<file path="config.mk">
export PLATFORM = asap7
export DESIGN_NAME = draw_arbiter
export DESIGN_NICKNAME = d
export VERILOG_FILES = /design/src/rtl/draw_pkg.sv /design/src/rtl/rr_arb2.sv /design/src/rtl/draw_arbiter.sv
export SDC_FILE = /design/constraint.sdc
export NUM_CORES = 1
export LEC_CHECK = 0
export BUFFER_PORTS_ARGS = -buffer_cell BUFx4_ASAP7_75t_R
export CAP_MARGIN = 20
export CORE_UTILIZATION = 50
export CORNER = WC
export CTS_BUF_LIST = BUFx2_ASAP7_75t_R
export DETAILED_ROUTE_END_ITERATION = 10
export GPL_ROUTABILITY_DRIVEN = 0
export PLACE_DENSITY = 0.81
export SLEW_MARGIN = 5
export SYNTH_ARGS = -nofsm -noshare
export SYNTH_HDL_FRONTEND = slang
export SYNTH_SLANG_ARGS = --single-unit
</file>
<file path="constraint.sdc">
# times in ps, capacitances in fF
create_clock -name CLK -period 510 [get_ports CLK]
set_input_delay 102 -clock CLK [delete_from_list [all_inputs] [get_ports CLK]]
set_output_delay 102 -clock CLK [all_outputs]
set_load 10 [all_outputs]
</file>
<file path="src/rtl/draw_pkg.sv">
// Shared types and constants for the two-player draw round controller.
package draw_pkg;

    typedef enum logic [1:0] {
        IDLE,
        DRAW,
        FILL,
        DONE
    } state_t;

    localparam int P1    = 0;
    localparam int P2    = 1;
    localparam int BCD_W = 4;

endpackage

</file>
<file path="src/rtl/rr_arb2.sv">
// Two-requester round-robin arbiter; pointer flips only when both contend.
module rr_arb2
    import draw_pkg::*;
(
    input  logic       CLK,
    input  logic       RST,
    input  logic [1:0] req,
    output logic [1:0] gnt
);

    logic ptr;

    always_comb begin
        gnt = req;
        if (req == 2'b11) begin
            gnt = ptr ? 2'b10 : 2'b01;
        end
    end

    always_ff @(posedge CLK) begin
        if (RST) begin
            ptr <= 1'(P1);
        end else if (req == 2'b11) begin
            ptr <= ~ptr;
        end
    end

endmodule

</file>
<file path="src/rtl/draw_arbiter.sv">
// Round controller: two players draw BCD digits from a shared decade counter.
// Optional DRAW_NO_LEAD_ZERO_EN refuses a zero as a player's first digit.
module draw_arbiter
    import draw_pkg::*;
#(
    parameter int DIGITS    = 2,
    parameter int TIMEOUT_S = 10
) (
    input  logic                  CLK,
    input  logic                  RST,
    input  logic                  START,
    input  logic                  EN1HZ,
    input  logic [3:0]            SEC,
    input  logic                  REQ_1P,
    input  logic                  REQ_2P,
    output logic [1:0]            GRANT,
    output logic [BCD_W*DIGITS-1:0] NUM_1P,
    output logic [BCD_W*DIGITS-1:0] NUM_2P,
    output logic                  BUSY,
    output logic                  ROUND_DONE,
    output logic                  TIMED_OUT,
    output logic [3:0]            SEC_LEFT
);

    localparam int          NW   = BCD_W * DIGITS;
    localparam logic [2:0]  FULL = 3'(DIGITS);

    state_t     state;
    logic [2:0] cnt1;
    logic [2:0] cnt2;
    logic [2:0] cnt1_n;
    logic [2:0] cnt2_n;
    logic [1:0] elig;
    logic [1:0] gnt;
    logic       drawing;
    logic       active;
    logic       lead_ok1;
    logic       lead_ok2;
    logic       all_done;

`ifdef DRAW_NO_LEAD_ZERO_EN
    assign lead_ok1 = !(cnt1 == 3'd0 && SEC == 4'd0);
    assign lead_ok2 = !(cnt2 == 3'd0 && SEC == 4'd0);
`else
    assign lead_ok1 = 1'b1;
    assign lead_ok2 = 1'b1;
`endif

    // In FILL every incomplete player requests automatically.
    always_comb begin
        drawing  = (state == DRAW);
        active   = drawing || (state == FILL);
        elig     = 2'b00;
        elig[P1] = active && (drawing ? REQ_1P : 1'b1)
                   && (cnt1 != FULL) && lead_ok1;
        elig[P2] = active && (drawing ? REQ_2P : 1'b1)
                   && (cnt2 != FULL) && lead_ok2;
        cnt1_n   = cnt1 + 3'(gnt[P1]);
        cnt2_n   = cnt2 + 3'(gnt[P2]);
        all_done = (cnt1_n == FULL) && (cnt2_n == FULL);
    end

    rr_arb2 u_arb (
        .CLK (CLK),
        .RST (RST),
        .req (elig),
        .gnt (gnt)
    );

    always_ff @(posedge CLK) begin
        if (RST) begin
            state      <= IDLE;
            cnt1       <= '0;
            cnt2       <= '0;
            GRANT      <= '0;
            NUM_1P     <= '0;
            NUM_2P     <= '0;
            BUSY       <= 1'b0;
            ROUND_DONE <= 1'b0;
            TIMED_OUT  <= 1'b0;
            SEC_LEFT   <= '0;
        end else begin
            GRANT      <= gnt;
            ROUND_DONE <= 1'b0;
            cnt1       <= cnt1_n;
            cnt2       <= cnt2_n;
            if (gnt[P1]) NUM_1P <= NW'({NUM_1P, SEC});
            if (gnt[P2]) NUM_2P <= NW'({NUM_2P, SEC});
            case (state)
                IDLE, DONE: begin
                    if (START) begin
                        state     <= DRAW;
                        BUSY      <= 1'b1;
                        cnt1      <= '0;
                        cnt2      <= '0;
                        NUM_1P    <= '0;
                        NUM_2P    <= '0;
                        TIMED_OUT <= 1'b0;
                        SEC_LEFT  <= 4'(TIMEOUT_S);
                    end
                end
                DRAW: begin
                    if (EN1HZ && SEC_LEFT != 4'd0) begin
                        SEC_LEFT <= SEC_LEFT - 4'd1;
                    end
                    if (all_done) begin
                        state      <= DONE;
                        BUSY       <= 1'b0;
                        ROUND_DONE <= 1'b1;
                        SEC_LEFT   <= '0;
                    end else if (EN1HZ && SEC_LEFT == 4'd1) begin
                        state     <= FILL;
                        BUSY      <= 1'b0;
                        TIMED_OUT <= 1'b1;
                        SEC_LEFT  <= '0;
                    end
                end
                FILL: begin
                    if (all_done) begin
                        state      <= DONE;
                        ROUND_DONE <= 1'b1;
                    end
                end
                default: state <= IDLE;
            endcase
        end
    end

endmodule

</file>
==> impl_metrics.json, run 1 <==
{
  "grt_usage_pct": 6.51,
  "setup_viol_count_final": 0,
  "synth_fp_nets": 236,
  "drc": 0,
  "synth_top_flop_cell": "DFFHQNx1",
  "initialDrtViolationCount": 38,
  "cts_buffers": 5,
  "pwr-share-seq_pct": 46.1,
  "clock_sinks": 34,
  "p_sw_share_pct": 36.4,
  "critPathMaxStageDelay_ps": 122,
  "final_area_um2": 31.5,
  "io-pin-count": 35,
  "max-slew-margin-rel_pct": 62.7,
  "cts_tree": "built",
  "end_kind": "flop",
  "synth_comb_area_leader": "compound AO/OA/AOI/OAI gates",
  "synth_top_area_cell": "DFFHQNx1",
  "drive_gt1_share_pct": 41.2,
  "die_height_um": 9.45,
  "hold_violations": 0,
  "placed_area_um2": 30.9,
  "mostFrequentLayoutCells": "INVx1 (35), DFFHQNx1 (34), BUFx4 (34), OA211x2 (25), AO21x1 (15)",
  "cp_cell_sequence": "INVx3 > AND3x1 > OA211x2 > OA31x2 > OR3x1 > OAI21x1 > AO32x1",
  "yosys.area_share.simple_pct": 19.1,
  "fmax_mhz": 2080,
  "worstSetupPathType": "reg -> reg",
  "powerDensity_mw_per_mm2": 4980,
  "synth_compound_area_share_pct": 29.1,
  "clock_latency_ps": 79,
  "n_antenna_cell": 0,
  "yosys.area_share.xor_xnor_pct": 1.73,
  "drt_wl_total_um": 460,
  "critPathSlowestCell": "DFFHQNx1",
  "power_switching_uw": 57.1,
  "finalSetupTns_ps": 0,
  "required_ps": 566,
  "period_needed_ps": 480,
  "grt_pass1_wl_um": 758,
  "postCtsResizedCells": 0,
  "cell_internal_pwr_uw": 99.2,
  "synth_top_cell_area_share_pct": 35.7,
  "synth_fa_ha_area_share_pct": 0.473,
  "combPwrFrac_pct": 33.9,
  "wl_per_cell_um": 1.54,
  "ant_nets": 0,
  "viasPerCell": 6.42,
  "synth-seq-area-share_pct": 35.7,
  "yosys-top-cells-area": "DFFHQNx1 (36%), OA211x2 (11%), BUFx2 (5.8%)",
  "synthCells": 226,
  "ctsLongestPathBuffers": 2,
  "cts_max_level": 2,
  "ys_ff_latch": 34,
  "cts.clk_slew.worst_paths_ps": 51,
  "cts_hold_buf": 0,
  "overflow": 0,
  "port_buffers": 34,
  "nFillCells": 295,
  "rsz0062_at_grt": "no",
  "dp_hpwl_um": 344,
  "root_buffer": "BUFx2",
  "syn-cell-area_um2": 27.7,
  "core_area_um2": 53.9,
  "syn2layout_area_growth_pct": 13.5,
  "peakVddDrop_mv": 1.04,
  "synth_area_per_cell_um2": 0.123,
  "fp-row-count": 27,
  "p_leak_nw": 430,
  "start_util_pct": 51.4,
  "r2r_cells": 7,
  "layout.nets": 254,
  "finClkSkew_ps": 7.38,
  "worst_pin_slew_ps": 119,
  "cp.arrival_ps": 537,
  "grt_max_degree": 22,
  "drv_slew": 0,
  "yosysWarningCount": 1,
  "whs_path_depth": 2,
  "async_flop_share_pct": 0,
  "cap_violations": 0,
  "hold_class": "in -> reg",
  "die_w_um": 9.45,
  "routedLengthm2_um": 186,
  "fin_crit_sh_pct": 94.2,
  "grt_pass1_vias": 1778,
  "clockPowerShare_pct": 19.9,
  "cts_setup_buffers": 0,
  "m3_length_um": 211,
  "startpoint_type": "flop",
  "layout_commonest_cell": "INVx1",
  "crit_fanout": 9,
  "status": "completed",
  "vias": 1920,
  "wl_m4_um": 38,
  "dr.pass1.iters": 2,
  "die_area_um2": 89.3,
  "yosys.cell_types.count": 33
}
==> state kept, by name, indices dropped and copies added, names as in the netlist <==
name and flops:
cnt1 3, BUSY 1, GRANT 2, NUM_2P 8
u_arb.ptr 1, cnt2 3, NUM_1P 8, ROUND_DONE 1
state 2, TIMED_OUT 1, SEC_LEFT 4
==> power by group through the flow <==
| stage | Combinational [mW] | Sequential, mW | Clock, mW |
|---|---|---|---|
| final | 0.0532 | 0.0722 | 0.0312 |
| after global routing | 0.0552 | 0.0725 | 0.0339 |
| after CTS | 0.0533 | 0.0722 | 0.0318 |
| after global placement | 0.0529 | 0.0749 | 0 |
| after detailed placement | 0.0531 | 0.0749 | 0 |
| after floorplan | 0.0463 | 0.0741 | 0 |
==> worst max-delay path, delay by kind of cell, from the launching register on <==
kind,cells,cell delay (ps)
AOI/OAI and AO/OA,4,189
and+or+nand+nor,2,123
DFF,1,122
buffers and inverters,1,23
==> kinds of logic after synthesis <==
| kind of cell | count (synthesis) |
|---|---|
| compound gates | 66 |
| xor+xnor | 3 |
| fa+ha+maj | 1 |
| buf+inv | 64 |
| flops | 34 |
| simple gates | 58 |
==> layout make-up <==
class,instances,area [um2],area share (%)
clock inverter,3,0.204,0.648
clock buffer,5,0.365,1.16
multi-input combinational,128,14.0,44.4
sequential,34,9.91,31.5
inverter,37,1.69,5.37
timing repair buffer,38,3.76,11.9
tap,54,1.57,5.00
==> synth_stat cells, drive strengths merged, types with 3 or more instances <==
cell and instances:
AND2 8, AND3 10, AND4 3, AO21 16
AOI21 3, AOI211 4, BUF 27, DFFHQN 34
INV 37, NAND2 14, NOR2 5, OA21 5
OA211 25, OAI21 5, OR2 4, OR3 12
XNOR2 3
==> worst paths after layout <==
check                                from  slack, ps         to
worst max-delay path             state[0]         30   state[1]
worst min-delay path                  RST         44   state[0]
worst max register to register   state[0]         30   state[1]
worst min register to register  TIMED_OUT        103  TIMED_OUT
==> layer usage <==
layer  up-vias  global-route usage, %  part of all wire (%)
M6           0                      0                     0
M7           -                      0                     0
M3          97                   12.2                    46
M4          26                   2.54                   8.3
M1         787                      -                     -
M5           0                   3.24                   5.0
M2        1010                   14.0                    40
==> through the flow <==
step                      hold slack (ps)  power (mW)  cells  setup slack, ps  utilization, %
after floorplan                      95.0       0.120    226             38.4               -
after global placement                102       0.128    291             35.0            57.3
after detailed placement              103       0.128    291             33.3            57.3
after CTS                            42.8       0.157    299             33.4            58.4
after global routing                 37.6       0.162    299             16.3            58.4
final                                44.4       0.157    299             29.7            58.4
Note: power is estimated with default switching activity, not from simulation.
==> run 2: changes to the inputs <==
==> constraint.sdc (replaced) <==
# times in ps, capacitances in fF
create_clock -name CLK -period 510 [get_ports CLK]
set_input_delay 51 -clock CLK [delete_from_list [all_inputs] [get_ports CLK]]
set_output_delay 51 -clock CLK [all_outputs]
set_load 10 [all_outputs]
==> impl_metrics.json, run 2 (synthesized netlist as in run 1, its figures left out) <==
{
  "fp-row-count": 27,
  "cts_hold_buf": 1,
  "crit_end": "TIMED_OUT",
  "worstSetupPathType": "reg -> reg",
  "hold_class": "in -> reg",
  "cp-startpoint": "state[0]",
  "dp_hpwl_um": 349,
  "wl_m4_um": 42,
  "crit_top_cell": "OA211x2",
  "hold_violations": 0,
  "p_leak_nw": 433,
  "ctsLongestPathBuffers": 2,
  "reg_top3": "NUM_1P (8), NUM_2P (8), SEC_LEFT (4)",
  "layout_commonest_cell": "INVx1",
  "vias": 1934,
  "die_height_um": 9.45,
  "crit_buf_inv": 1,
  "io-pin-count": 35,
  "clock_sinks": 34,
  "combPwrFrac_pct": 33.9,
  "grt_pass1_wl_um": 779,
  "required_ps": 570,
  "critPathMaxStageDelay_ps": 119,
  "status": "completed",
  "power_switching_uw": 58.1,
  "grt.busiest_layer": "M2",
  "cts.clk_slew.worst_paths_ps": 56,
  "drv_slew": 0,
  "drc": 0,
  "cts_tree": "built",
  "cap_violations": 0,
  "cell_internal_pwr_uw": 100,
  "cp_cell_sequence": "INVx3 > AND3x1 > OA211x2 > OA31x2 > OR3x1 > OA211x2 > OA21x2",
  "cp.depth": 7,
  "port_buffers": 34,
  "initialDrtViolationCount": 67,
  "cts_max_level": 2,
  "grtUsagem4_pct": 2.31,
  "cp.arrival_ps": 539,
  "fmax_mhz": 2090,
  "nFillCells": 294,
  "cts_buffers": 5,
  "critical_path.top_delay_family": "compound AO/OA/AOI/OAI gates",
  "start_util_pct": 51.4,
  "viasPerCell": 6.43,
  "r2r_slack_ps": 31,
  "startpoint_type": "flop",
  "finalSetupTns_ps": 0,
  "die_area_um2": 89.3,
  "dp.cells": 292,
  "powerDensity_mw_per_mm2": 5010,
  "layout.cells.non_filler": 301,
  "drive_gt1_share_pct": 41.7,
  "clock_latency_ps": 80,
  "postCtsResizedCells": 0,
  "dr.pass1.iters": 3,
  "grt_pass1_vias": 1803,
  "r2r_cells": 7,
  "ant_nets": 0,
  "overflow": 0,
  "finClkSkew_ps": 9.77,
  "die_w_um": 9.45,
  "fin_crit_sh_pct": 93.9,
  "grt_usage_pct": 6.79,
  "layout.nets": 256,
  "pwr-share-seq_pct": 45.5,
  "setup_viol_count_final": 0,
  "worstReg2RegEnd": "TIMED_OUT",
  "worst_pin_slew_ps": 127,
  "critPathSlowestCell": "DFFHQNx1",
  "n_antenna_cell": 0,
  "max-slew-margin-rel_pct": 60.4,
  "mostFrequentLayoutCells": "INVx1 (35), DFFHQNx1 (34), BUFx4 (34), OA211x2 (25), AO21x1 (15)",
  "m3_length_um": 210,
  "period_needed_ps": 479,
  "wl_per_cell_um": 1.53,
  "rsz0062_at_grt": "no",
  "rr_startpoint": "state[0]",
  "routedLengthm2_um": 180,
  "use_m3_pct": 12.6,
  "grt_max_degree": 22,
  "core_area_um2": 53.9,
  "root_buffer": "BUFx2",
  "fin_util_pct": 58.7,
  "fin_hold_ws_ps": 15.8,
  "grt_use_m2_pct": 14.4,
  "peakVddDrop_mv": 1.34,
  "crit_fanout": 9,
  "p_sw_share_pct": 36.6,
  "drt_wl_total_um": 461,
  "clockPowerShare_pct": 20.6,
  "syn2layout_area_growth_pct": 14.2,
  "end_kind": "flop",
  "cts_setup_buffers": 0
}
## run 2: layout make-up
type / instances / area, um2 / share of cell area (%)
flip-flops and latches: 34 / 9.91 / 31.3
inverters: 37 / 1.69 / 5.34
well taps: 54 / 1.57 / 4.97
multi-input cells: 128 / 14.0 / 44.1
clock buffers: 5 / 0.365 / 1.15
clock inverters: 3 / 0.248 / 0.782
repair buffers: 40 / 3.91 / 12.3
## run 2: stage by stage
stage	power [mW]	setup slack [ps]	cell area, um2
3_5_place_dp	0.128	40.3	31.0
6_report	0.159	30.9	31.7
4_1_cts	0.159	32.7	31.7
2_1_floorplan	0.120	38.4	27.7
3_3_place_gp	0.128	43.1	31.0
5_1_grt	0.164	15.7	31.7
## run 2: per-layer routing
metal / vias up / part of all wire (%)
M1: 791 / -
M2: 992 / 39
M3: 117 / 46
M4: 34 / 9.1
M5: 0 / 6.1
M6: 0 / 0
M7: - / 0
## run 2: tightest hold or removal path, cell delays in order
cell      delay [ps]
BUFx2             19
BUFx4             36
AOI211x1          17
## run 2: worst min path at each step
stage	startpoint	endpoint	slack (ps)	depth (start not counted)
after floorplan	RST	BUSY	44	1
after global placement	RST	BUSY	88	2
after detailed placement	RST	BUSY	88	2
after CTS	RST	BUSY	13	3
after global routing	RST	BUSY	9	3
final	RST	BUSY	16	3
## run 2: power by group through the flow
stage	clock, mW	sequential [mW]	combinational [mW]
2_1_floorplan	0	0.0741	0.0463
4_1_cts	0.0334	0.0722	0.0538
3_5_place_dp	0	0.0749	0.0535
5_1_grt	0.0354	0.0725	0.0559
6_report	0.0327	0.0722	0.0538
3_3_place_gp	0	0.0749	0.0534
